### src/rtl/calc_pkg.sv
// Shared calculator definitions: one-hot command codes (also used by the
// ALU/7-seg block), button indices and the press-FSM state type.
package calc_pkg;

  localparam logic [3:0] CMD_NONE = 4'b0000;
  localparam logic [3:0] CMD_INC  = 4'b0001;
  localparam logic [3:0] CMD_DEC  = 4'b0010;
  localparam logic [3:0] CMD_NEXT = 4'b0100;
  localparam logic [3:0] CMD_CLR  = 4'b1000;
  localparam logic [3:0] CMD_RST  = 4'b1111;

  localparam int BTN_INC  = 0;
  localparam int BTN_DEC  = 1;
  localparam int BTN_NEXT = 2;
  localparam int BTN_CLR  = 3;

  typedef enum logic [0:0] {
    IDLE = 1'b0,
    HELD = 1'b1
  } btn_state_t;

  // Command for the highest-priority rising button: CLR > NEXT > DEC > INC.
  function automatic logic [3:0] prio_cmd(input logic [3:0] rise);
    logic [3:0] cmd;
    cmd = CMD_NONE;
    if (rise[BTN_CLR])       cmd = CMD_CLR;
    else if (rise[BTN_NEXT]) cmd = CMD_NEXT;
    else if (rise[BTN_DEC])  cmd = CMD_DEC;
    else if (rise[BTN_INC])  cmd = CMD_INC;
    return cmd;
  endfunction

endpackage

### src/rtl/btn_debounce.sv
// One raw asynchronous button: 2-FF synchroniser followed by a counter
// debouncer. The level only changes after DEBOUNCE_CYCLES consecutive
// cycles of disagreement between the synchronised input and the level.
module btn_debounce #(
  parameter int DEBOUNCE_CYCLES = 1000
) (
  input  logic clk,
  input  logic rst,
  input  logic btn_i,
  output logic level_o
);

  localparam int CW = $clog2(DEBOUNCE_CYCLES + 1);
  localparam logic [CW-1:0] CNT_LAST = CW'(DEBOUNCE_CYCLES - 1);

  logic          sync1_q, sync2_q;
  logic          level_q, level_d;
  logic [CW-1:0] cnt_q, cnt_d;

  // Count cycles of disagreement; flip the level on the last one.
  always_comb begin
    level_d = level_q;
    cnt_d   = '0;
    if (sync2_q != level_q) begin
      if (cnt_q == CNT_LAST) begin
        level_d = sync2_q;
        cnt_d   = '0;
      end else begin
        cnt_d = cnt_q + 1'b1;
      end
    end
  end

  // Synchroniser, level and counter registers.
  always_ff @(posedge clk) begin
    if (rst) begin
      sync1_q <= 1'b0;
      sync2_q <= 1'b0;
      level_q <= 1'b0;
      cnt_q   <= '0;
    end else begin
      sync1_q <= btn_i;
      sync2_q <= sync1_q;
      level_q <= level_d;
      cnt_q   <= cnt_d;
    end
  end

  assign level_o = level_q;

endmodule

### src/rtl/btn_cmd_encoder.sv
// Calculator button front end: four debounced buttons -> one registered
// single-cycle one-hot command per press; a long clear hold emits CMD_RST.
// Optional feature macro: AUTO_REPEAT_EN (INC/DEC auto-repeat while held).
module btn_cmd_encoder
  import calc_pkg::*;
#(
  parameter int DEBOUNCE_CYCLES = 1000,
  parameter int LONG_CYCLES     = 50000,
  parameter int REPEAT_DELAY    = 20000,
  parameter int REPEAT_PERIOD   = 5000
) (
  input  logic       clk,
  input  logic       rst,
  input  logic       btn_inc_i,
  input  logic       btn_dec_i,
  input  logic       btn_next_i,
  input  logic       btn_clr_i,
  output logic [3:0] num_o,
  output logic       cmd_valid_o,
  output logic [3:0] btn_level_o
);

  // Reject nonsensical timing parameters at elaboration.
  if (DEBOUNCE_CYCLES < 1 || LONG_CYCLES < 1 || REPEAT_DELAY < 1 || REPEAT_PERIOD < 1) begin : g_bad_param
    $error("btn_cmd_encoder: all cycle parameters must be >= 1");
  end

  localparam int HW = $clog2(LONG_CYCLES + 1);
  localparam logic [HW-1:0] HOLD_MAX  = HW'(LONG_CYCLES);
  localparam logic [HW-1:0] HOLD_LAST = HW'(LONG_CYCLES - 1);

  logic [3:0] raw;
  logic [3:0] lvl;
  logic [3:0] rise;

  assign raw = {btn_clr_i, btn_next_i, btn_dec_i, btn_inc_i};

  for (genvar i = 0; i < 4; i++) begin : g_db
    btn_debounce #(
      .DEBOUNCE_CYCLES(DEBOUNCE_CYCLES)
    ) u_db (
      .clk    (clk),
      .rst    (rst),
      .btn_i  (raw[i]),
      .level_o(lvl[i])
    );
  end

  btn_state_t    state_q, state_d;
  logic [3:0]    held_q, held_d;
  logic [3:0]    lvl_prev_q, lvl_prev_d;
  logic [3:0]    num_q, num_d;
  logic          valid_q, valid_d;
  logic [HW-1:0] hold_q, hold_d;

`ifdef AUTO_REPEAT_EN
  localparam int RMAX = (REPEAT_DELAY > REPEAT_PERIOD) ? REPEAT_DELAY : REPEAT_PERIOD;
  localparam int RW   = $clog2(RMAX + 1);
  localparam logic [RW-1:0] RPT_DELAY_LAST  = RW'(REPEAT_DELAY - 1);
  localparam logic [RW-1:0] RPT_PERIOD_LAST = RW'(REPEAT_PERIOD - 1);

  logic [RW-1:0] rpt_q, rpt_d;
  logic          rpt_first_q, rpt_first_d;
  logic          rpt_btn_high;

  assign rpt_btn_high = (held_q == CMD_INC && lvl[BTN_INC]) ||
                        (held_q == CMD_DEC && lvl[BTN_DEC]);
`endif

  assign rise = lvl & ~lvl_prev_q;

  // Press FSM: accept one press in IDLE, then track hold/repeat in HELD.
  always_comb begin
    state_d    = state_q;
    held_d     = held_q;
    lvl_prev_d = lvl;
    num_d      = CMD_NONE;
    hold_d     = hold_q;
`ifdef AUTO_REPEAT_EN
    rpt_d       = rpt_q;
    rpt_first_d = rpt_first_q;
`endif
    case (state_q)
      IDLE: begin
        if (|rise) begin
          num_d   = prio_cmd(rise);
          held_d  = prio_cmd(rise);
          state_d = HELD;
          hold_d  = '0;
`ifdef AUTO_REPEAT_EN
          rpt_d       = '0;
          rpt_first_d = 1'b1;
`endif
        end
      end
      default: begin
        if (lvl == 4'b0000) begin
          state_d = IDLE;
          held_d  = CMD_NONE;
        end else begin
          // Clearing held_cmd on release stops any later RST/repeat for this press.
          if (held_q == CMD_CLR) begin
            if (!lvl[BTN_CLR]) begin
              held_d = CMD_NONE;
            end else if (hold_q != HOLD_MAX) begin
              hold_d = hold_q + 1'b1;
              if (hold_q == HOLD_LAST) num_d = CMD_RST;
            end
          end
`ifdef AUTO_REPEAT_EN
          if (held_q == CMD_INC || held_q == CMD_DEC) begin
            if (rpt_btn_high) begin
              if (rpt_q == (rpt_first_q ? RPT_DELAY_LAST : RPT_PERIOD_LAST)) begin
                num_d       = held_q;
                rpt_d       = '0;
                rpt_first_d = 1'b0;
              end else begin
                rpt_d = rpt_q + 1'b1;
              end
            end else begin
              held_d = CMD_NONE;
            end
          end
`endif
        end
      end
    endcase
    valid_d = (num_d != CMD_NONE);
  end

  // FSM, counters and registered outputs.
  always_ff @(posedge clk) begin
    if (rst) begin
      state_q    <= IDLE;
      held_q     <= CMD_NONE;
      lvl_prev_q <= 4'b0000;
      num_q      <= CMD_NONE;
      valid_q    <= 1'b0;
      hold_q     <= '0;
`ifdef AUTO_REPEAT_EN
      rpt_q       <= '0;
      rpt_first_q <= 1'b0;
`endif
    end else begin
      state_q    <= state_d;
      held_q     <= held_d;
      lvl_prev_q <= lvl_prev_d;
      num_q      <= num_d;
      valid_q    <= valid_d;
      hold_q     <= hold_d;
`ifdef AUTO_REPEAT_EN
      rpt_q       <= rpt_d;
      rpt_first_q <= rpt_first_d;
`endif
    end
  end

  assign num_o       = num_q;
  assign cmd_valid_o = valid_q;
  assign btn_level_o = lvl;

endmodule

### config.mk
export PLATFORM = asap7
export DESIGN_NAME = btn_cmd_encoder
export DESIGN_NICKNAME = d
export VERILOG_FILES = /design/src/rtl/calc_pkg.sv /design/src/rtl/btn_debounce.sv /design/src/rtl/btn_cmd_encoder.sv
export SDC_FILE = /design/constraint.sdc
export NUM_CORES = 1
export LEC_CHECK = 0
export BUFFER_PORTS_ARGS = -buffer_cell BUFx2_ASAP7_75t_R
export CORE_ASPECT_RATIO = 1.5
export CORE_MARGIN = 1
export CORE_UTILIZATION = 50
export CORNER = TC
export CTS_CLUSTER_DIAMETER = 25
export DETAILED_ROUTE_END_ITERATION = 7
export PLACE_DENSITY = 0.69
export REMOVE_ABC_BUFFERS = 1
export SLEW_MARGIN = 40
export SYNTH_ARGS = -nofsm -noshare
export SYNTH_HDL_FRONTEND = slang
export SYNTH_SLANG_ARGS = --single-unit
### constraint.sdc
# times in ps, capacitances in fF
create_clock -name clk -period 337 [get_ports clk]
set_clock_uncertainty 15 [all_clocks]
set_input_delay 16.85 -clock clk [delete_from_list [all_inputs] [get_ports clk]]
set_output_delay 16.85 -clock clk [all_outputs]
set_load 0.5 [all_outputs]
==> impl_metrics.py, run 1 <==
metrics = {
    "run_status": {
        "outcome": "completed",
    },
    "setup_path": {
        "worstPathArrival_ps": 362,
        "path_cells": "OR2x2 > OR5x1 > OR4x1 > OAI21x1 > BUFx6f > OR3x1 > AND3x1",
        "critPathBufInv": 1,
        "endpoint_kind": "register",
        "cp_top_family": "simple AND/OR/NAND/NOR gates",
        "critPathKind": "register to register",
        "rr_endpoint": "hold_q[6]$_SDFFE_PP0P_",
        "critPathMaxStageDelay_ps": 56,
        "rr_startpoint": "hold_q[9]$_SDFFE_PP0P_",
        "reg2reg_slack_ps": 12,
        "crit_required_ps": 374,
        "rr_worst_depth": 7,
        "crit_slowest_cell": "DFFHQNx1",
        "worstPathMaxFanout": 13,
        "start_kind": "register",
    },
    "grt": {
        "grt_max_degree": 19,
        "overflow": 0,
        "grt_pass1_wl_um": 1280,
        "grt_pass1_vias": 3053,
        "track_usage_pct": 6.69,
    },
    "power": {
        "cellLeakagePower_nw": 56.2,
        "netSwitchingFraction_pct": 19.7,
        "p_sw_w": 0.000111,
        "p_total_w": 0.000561,
        "p_int_w": 0.000451,
        "p_seq_share_pct": 51.4,
        "clockPowerShare_pct": 46.4,
        "pwr_density_cell_nw_per_um2": 9580,
        "ir_drop_mv": 2.27,
        "combPwrFrac_pct": 2.2,
    },
    "clock_tree": {
        "clk_latency_ps": 64,
        "htree_levels": 3,
        "clock-root-buffer": "BUFx4",
        "path_clk_slew_ps": 26,
        "postCtsSetupBuffers": 0,
        "cts_hold_buffers": 14,
        "cts.sinks": 82,
        "clock_path_buffers": 2,
        "cts_buffers": 9,
        "tritoncts": "built",
        "cts-resized-gates": 0,
    },
    "die": {
        "die_y_um": 14.3,
        "core_um2": 99.1,
        "io_pins": 15,
        "placementRows": 45,
        "die-area_um2": 146,
        "initial_core_util_pct": 51.1,
        "die_x_um": 10.2,
    },
    "timing": {
        "fmax_mhz": 3070,
        "period_minus_slack_ps": 325,
        "setup_viol": 0,
        "rsz0062_at_grt": "false",
        "hold_violations": 0,
        "drv_slew": 0,
        "maxSlewHeadroom_pct": 65.8,
        "worstMarginPinSlew_ps": 110,
        "period_share_pct": 96.5,
        "hold-worst-slack_ps": 3.86,
    },
    "drt": {
        "drtPass1Iterations": 2,
        "first_iter_violations": 65,
        "wl_m4_um": 37,
        "totalWireLength_um": 739,
        "vias_per_cell": 6.13,
        "drc": 0,
        "wl_m2_um": 297,
        "antenna_left": 0,
        "wl_m3_um": 387,
        "num_vias": 3125,
        "wl_per_cell_um": 1.45,
        "top_layer": "M5",
    },
    "finish": {
        "fill_cells": 540,
        "layout_commonest_cell": "DFFHQNx1",
        "final_cell_count_no_fill": 510,
        "mostFrequentLayoutCells": "DFFHQNx1 (82), AND3x1 (42), NAND2x1 (35), INVx1 (31), BUFx2 (28)",
        "area_growth_pct": 15.8,
        "diodes": 0,
        "layout-drive-gt1-share_pct": 32.9,
        "fin_nets": 421,
    },
    "logic_synthesis": {
        "synth.area.top_cells": "DFFHQNx1 (47%), AND3x1 (7.3%), NAND2x1 (6.0%), XOR2x2 (3.8%), AND2x2 (3.6%)",
        "ys_ff_latch": 82,
        "yosysWarnings": 1,
        "avgSynthCellArea_um2": 0.136,
        "synthCells": 371,
        "synth.distinct_cells": 27,
        "synth_top_area_share_pct": 47.2,
        "synth_area_um2": 50.6,
        "ys_seq_area_share_pct": 47.2,
        "synth_top_area_cell": "DFFHQNx1",
    },
    "hold_path": {
        "hold_class": "primary input to register",
        "hp-start": "btn_next_i",
        "holdPathStages": 5,
        "worstHoldEndpoint": "g_db[2].u_db.sync1_q$_SDFF_PP0_",
    },
    "flow_run": {
        "max_cap_viol_count": 0,
    },
    "place": {
        "portBuffers": 14,
        "dp.cells": 480,
        "hpwl_um": 553,
        "gp_congestion": 0.525,
    },
}
## worst min-delay path: cells and delay by family
family,cells,cell delay (ps)
and+or+nand+nor,1,17
buffers and inverters,4,65
## cells by family (layout without fill, tap and decap cells)
group | after synthesis | count (layout) | share of synthesized area, %
compound gates | 47 | 47 | 10.3
xor+xnor | 16 | 16 | 5.13
buf+inv | 44 | 93 | 4.69
flops | 82 | 82 | 47.2
simple gates | 182 | 182 | 32.7
## power by group through the flow
stage,Clock [W],Combinational (W),Sequential (W)
2_1_floorplan,0,0.00000609,0.000301
3_3_place_gp,0,0.00000986,0.000301
3_5_place_dp,0,0.00000994,0.000301
4_1_cts,0.000263,0.0000126,0.000288
5_1_grt,0.000272,0.0000133,0.000288
6_report,0.000260,0.0000124,0.000288
## stage by stage
| step | worst slack [ps] | util, % | area [µm²] | setup TNS, ps |
|---|---|---|---|---|
| final | 11.7 | 59.2 | 58.6 | 0 |
| after global routing | 4.91 | 59.2 | 58.6 | 0 |
| after CTS | 12.7 | 59.2 | 58.6 | 0 |
| after detailed placement | 12.6 | 55.4 | 54.9 | 0 |
| after global placement | 16.9 | 55.4 | 54.9 | 0 |
| after floorplan | -16.4 | - | 49.7 | -29.4 |
## synth_stat cells
cell type	instances
AND3x1	42
OAI21x1	14
INVx1	31
AO21x1	5
OR2x4	1
OR5x1	6
OA211x2	11
BUFx3	1
NOR3x1	1
AOI21x1	4
OR3x1	20
OR4x1	18
NOR2x1	18
NAND2x1	35
OR4x2	2
BUFx6f	1
INVx2	1
AO22x1	2
XNOR2x1	2
OA21x2	11
AND4x1	2
AND2x2	21
BUFx2	10
DFFHQNx1	82
XOR2x2	12
XNOR2x2	2
OR2x2	16
## sequential cells by signal (all words and copies together) (netlist names)
name	cells
num_o	4
g_db.u_db.sync1_q	4
g_db.u_db.cnt_q	40
g_db.u_db.sync2_q	4
held_q	4
g_db.u_db.level_o	4
state_q	1
lvl_prev_q	4
hold_q	16
cmd_valid_o	1
## metal layers
layer	GRT usage, %	vias up
M7	0	-
M4	2.15	19
M5	2.56	0
M6	0	0
M2	14.3	1684
M3	13.6	81
M1	-	1341
## cell type report
type	count	area [µm²]	area share, %
multi-input cells	245	24.3	41.5
flip-flops and latches	82	23.9	40.8
inverters	32	1.41	2.41
well taps	90	2.62	4.48
clock inverters	2	0.175	0.299
clock buffers	14	2.55	4.35
repair buffers	45	3.59	6.12
## worst max path at each step
| stage | from | end | slack, ps | depth (start not counted) |
|---|---|---|---|---|
| global route | hold_q[9]$_SDFFE_PP0P_ | hold_q[6]$_SDFFE_PP0P_ | 5 | 7 |
| floorplan | g_db[3].u_db.level_o$_SDFFE_PP0P_ | hold_q[13]$_SDFFE_PP0P_ | -16 | 6 |
| detailed placement | hold_q[8]$_SDFFE_PP0P_ | hold_q[6]$_SDFFE_PP0P_ | 13 | 7 |
| finish | hold_q[9]$_SDFFE_PP0P_ | hold_q[6]$_SDFFE_PP0P_ | 12 | 7 |
| CTS | hold_q[8]$_SDFFE_PP0P_ | hold_q[6]$_SDFFE_PP0P_ | 13 | 7 |
| global placement | hold_q[9]$_SDFFE_PP0P_ | hold_q[6]$_SDFFE_PP0P_ | 17 | 7 |
Note: power is estimated with default switching activity, not from simulation.
==> run 2: changes to the inputs <==
--- a/config.mk
+++ b/config.mk
@@ -5,7 +5,7 @@
 export SDC_FILE = /design/constraint.sdc
 export NUM_CORES = 1
 export LEC_CHECK = 0
-export BUFFER_PORTS_ARGS = -buffer_cell BUFx2_ASAP7_75t_R
+export BUFFER_PORTS_ARGS = -buffer_cell BUFx4_ASAP7_75t_R
 export CORE_ASPECT_RATIO = 1.5
 export CORE_MARGIN = 1
 export CORE_UTILIZATION = 50
==> run 2 against run 1 <==
  * Non-clock buffer count shrank 3
  * Die area stayed put
  * Worst hold slack worse by 0.39 ps
  * Sequential cell count unchanged
  * Worst setup slack got worse by 2.4 ps
  * First-iteration DRC count decreased by 17%
  * Clock-buffer cell count unchanged
  * Largest cell class unchanged
  * Largest power group unchanged
  * Highest routed layer unchanged
==> impl_metrics.py, run 2 (synthesis gave the netlist of run 1 again) <==
metrics = {
    "setup_path": {
        "start_kind": "register",
        "crit_slowest_cell": "DFFHQNx1",
        "endpoint": "hold_q[6]$_SDFFE_PP0P_",
        "critPathKind": "register to register",
        "rr_startpoint": "hold_q[9]$_SDFFE_PP0P_",
        "rr_worst_depth": 7,
        "crit_required_ps": 373,
        "cp-startpoint": "hold_q[9]$_SDFFE_PP0P_",
        "reg2reg_slack_ps": 9,
        "endpoint_kind": "register",
        "critPathMaxStageDelay_ps": 62,
        "worstPathArrival_ps": 364,
        "path_cells": "OR2x2 > OR5x1 > OR4x1 > OAI21x1 > BUFx6f > OR3x1 > AND3x1",
        "worstPathMaxFanout": 16,
        "rr_endpoint": "hold_q[6]$_SDFFE_PP0P_",
    },
    "drt": {
        "drc": 0,
        "wl_per_cell_um": 1.49,
        "num_vias": 3143,
        "antenna_left": 0,
        "vias_per_cell": 6.20,
        "first_iter_violations": 54,
        "drtPass1Iterations": 4,
        "totalWireLength_um": 753,
    },
    "timing": {
        "worstMarginPinSlew_ps": 99.6,
        "rsz0062_at_grt": "false",
        "period_minus_slack_ps": 328,
        "drv_slew": 0,
        "hold-worst-slack_ps": 3.47,
        "fmax_mhz": 3050,
        "setup_viol": 0,
        "period_share_pct": 97.3,
        "hold_violations": 0,
        "maxSlewHeadroom_pct": 68.9,
    },
    "clock_tree": {
        "cts-resized-gates": 0,
        "cts_buffers": 9,
        "cts.sinks": 82,
        "path_clk_slew_ps": 26,
        "postCtsSetupBuffers": 0,
        "tritoncts": "built",
        "clk_latency_ps": 64,
        "htree_levels": 3,
        "clock_path_buffers": 2,
        "clock-root-buffer": "BUFx4",
        "cts_hold_buffers": 15,
    },
    "flow_run": {
        "max_cap_viol_count": 0,
    },
    "finish": {
        "diodes": 0,
        "reg_top3": "g_db.u_db.cnt_q: 40 flops, hold_q: 16 flops",
        "fill_cells": 544,
        "largest_reg_flops": 40,
        "fin_util_pct": 58.6,
        "regMostFlops": "g_db.u_db.cnt_q",
        "layout_commonest_cell": "DFFHQNx1",
        "fin_nets": 418,
        "mostFrequentLayoutCells": "DFFHQNx1 (82), AND3x1 (42), NAND2x1 (35), INVx1 (31), BUFx4 (23)",
        "layout-drive-gt1-share_pct": 32.4,
        "area_growth_pct": 14.6,
    },
    "die": {
        "core_um2": 99.1,
        "io_pins": 15,
        "die_x_um": 10.2,
        "placementRows": 45,
        "die-area_um2": 146,
        "initial_core_util_pct": 51.1,
        "die_y_um": 14.3,
    },
    "place": {
        "gp_congestion": 0.529,
        "portBuffers": 14,
        "hpwl_um": 543,
    },
    "grt": {
        "grt_pass1_wl_um": 1290,
        "overflow": 0,
        "track_usage_pct": 6.81,
        "grt_pass1_vias": 3118,
        "grt_max_degree": 17,
    },
    "run_status": {
        "outcome": "completed",
    },
    "hold_path": {
        "hold_class": "primary input to register",
        "hp-start": "rst",
    },
    "power": {
        "ir_drop_mv": 2.73,
        "pwr_density_cell_nw_per_um2": 8690,
        "cellLeakagePower_nw": 55.3,
    },
}
run 2: cell types whose count changed in the layout (fill, tap and decap cells not counted):
cell | before | now
BUFx2 | 28 | 17
BUFx24 | 3 | 1
BUFx4 | 9 | 23
BUFx3 | 16 | 12
run 2: per-stage QoR:
stage	instances	worst slack (ps)	cell area (µm²)	setup TNS (ps)	total power, W
after floorplan	359	-16.4	49.7	-29.4	0.000307
after global placement	476	16.2	54.9	0	0.000311
after detailed placement	476	13.2	54.9	0	0.000311
after CTS	507	11.4	58.0	0	0.000507
after global routing	507	0.604	58.0	0	0.000516
final	507	9.22	58.0	0	0.000504
run 2: worst min path at each step:
stage	cells after the start	slack (ps)	to
after floorplan	1	-3	num_o[0]$_SDFF_PP0_
after global placement	2	32	g_db[3].u_db.sync1_q$_SDFF_PP0_
after detailed placement	2	33	g_db[2].u_db.sync1_q$_SDFF_PP0_
after CTS	5	4	hold_q[1]$_SDFFE_PP0P_
after global routing	5	3	hold_q[1]$_SDFFE_PP0P_
final	5	3	hold_q[1]$_SDFFE_PP0P_
run 2: power breakdown:
part / switching (W) / internal (W)
clock: 0.0000981 / 0.000104
sequential: 0.00000121 / 0.000287
combinational: 0.00000610 / 0.00000700
total: 0.000105 / 0.000398
run 2: area by class of cell:
class / instances / area, µm² / share of cell area (%)
multi-input combinational: 245 / 24.3 / 42.0
tap: 90 / 2.62 / 4.52
clock inverter: 2 / 0.175 / 0.302
timing repair buffer: 42 / 3.72 / 6.41
clock buffer: 14 / 1.82 / 3.14
inverter: 32 / 1.41 / 2.44
sequential: 82 / 23.9 / 41.2
run 2: critical path, delay by kind of cell, from the launching register on:
family / cells / cell delay [ps]
and+or+nand+nor: 5 / 172
DFF: 1 / 62
buffers and inverters: 1 / 38
AOI/OAI and AO/OA: 1 / 25
run 2: per-layer routing:
metal	global-route usage, %	part of all wire [%]	wire length (µm)
M7	0	0	0
M6	0	0	0
M5	2.56	2.0	15
M4	2.27	5.2	39
M3	14.0	53	396
M2	14.2	40	302
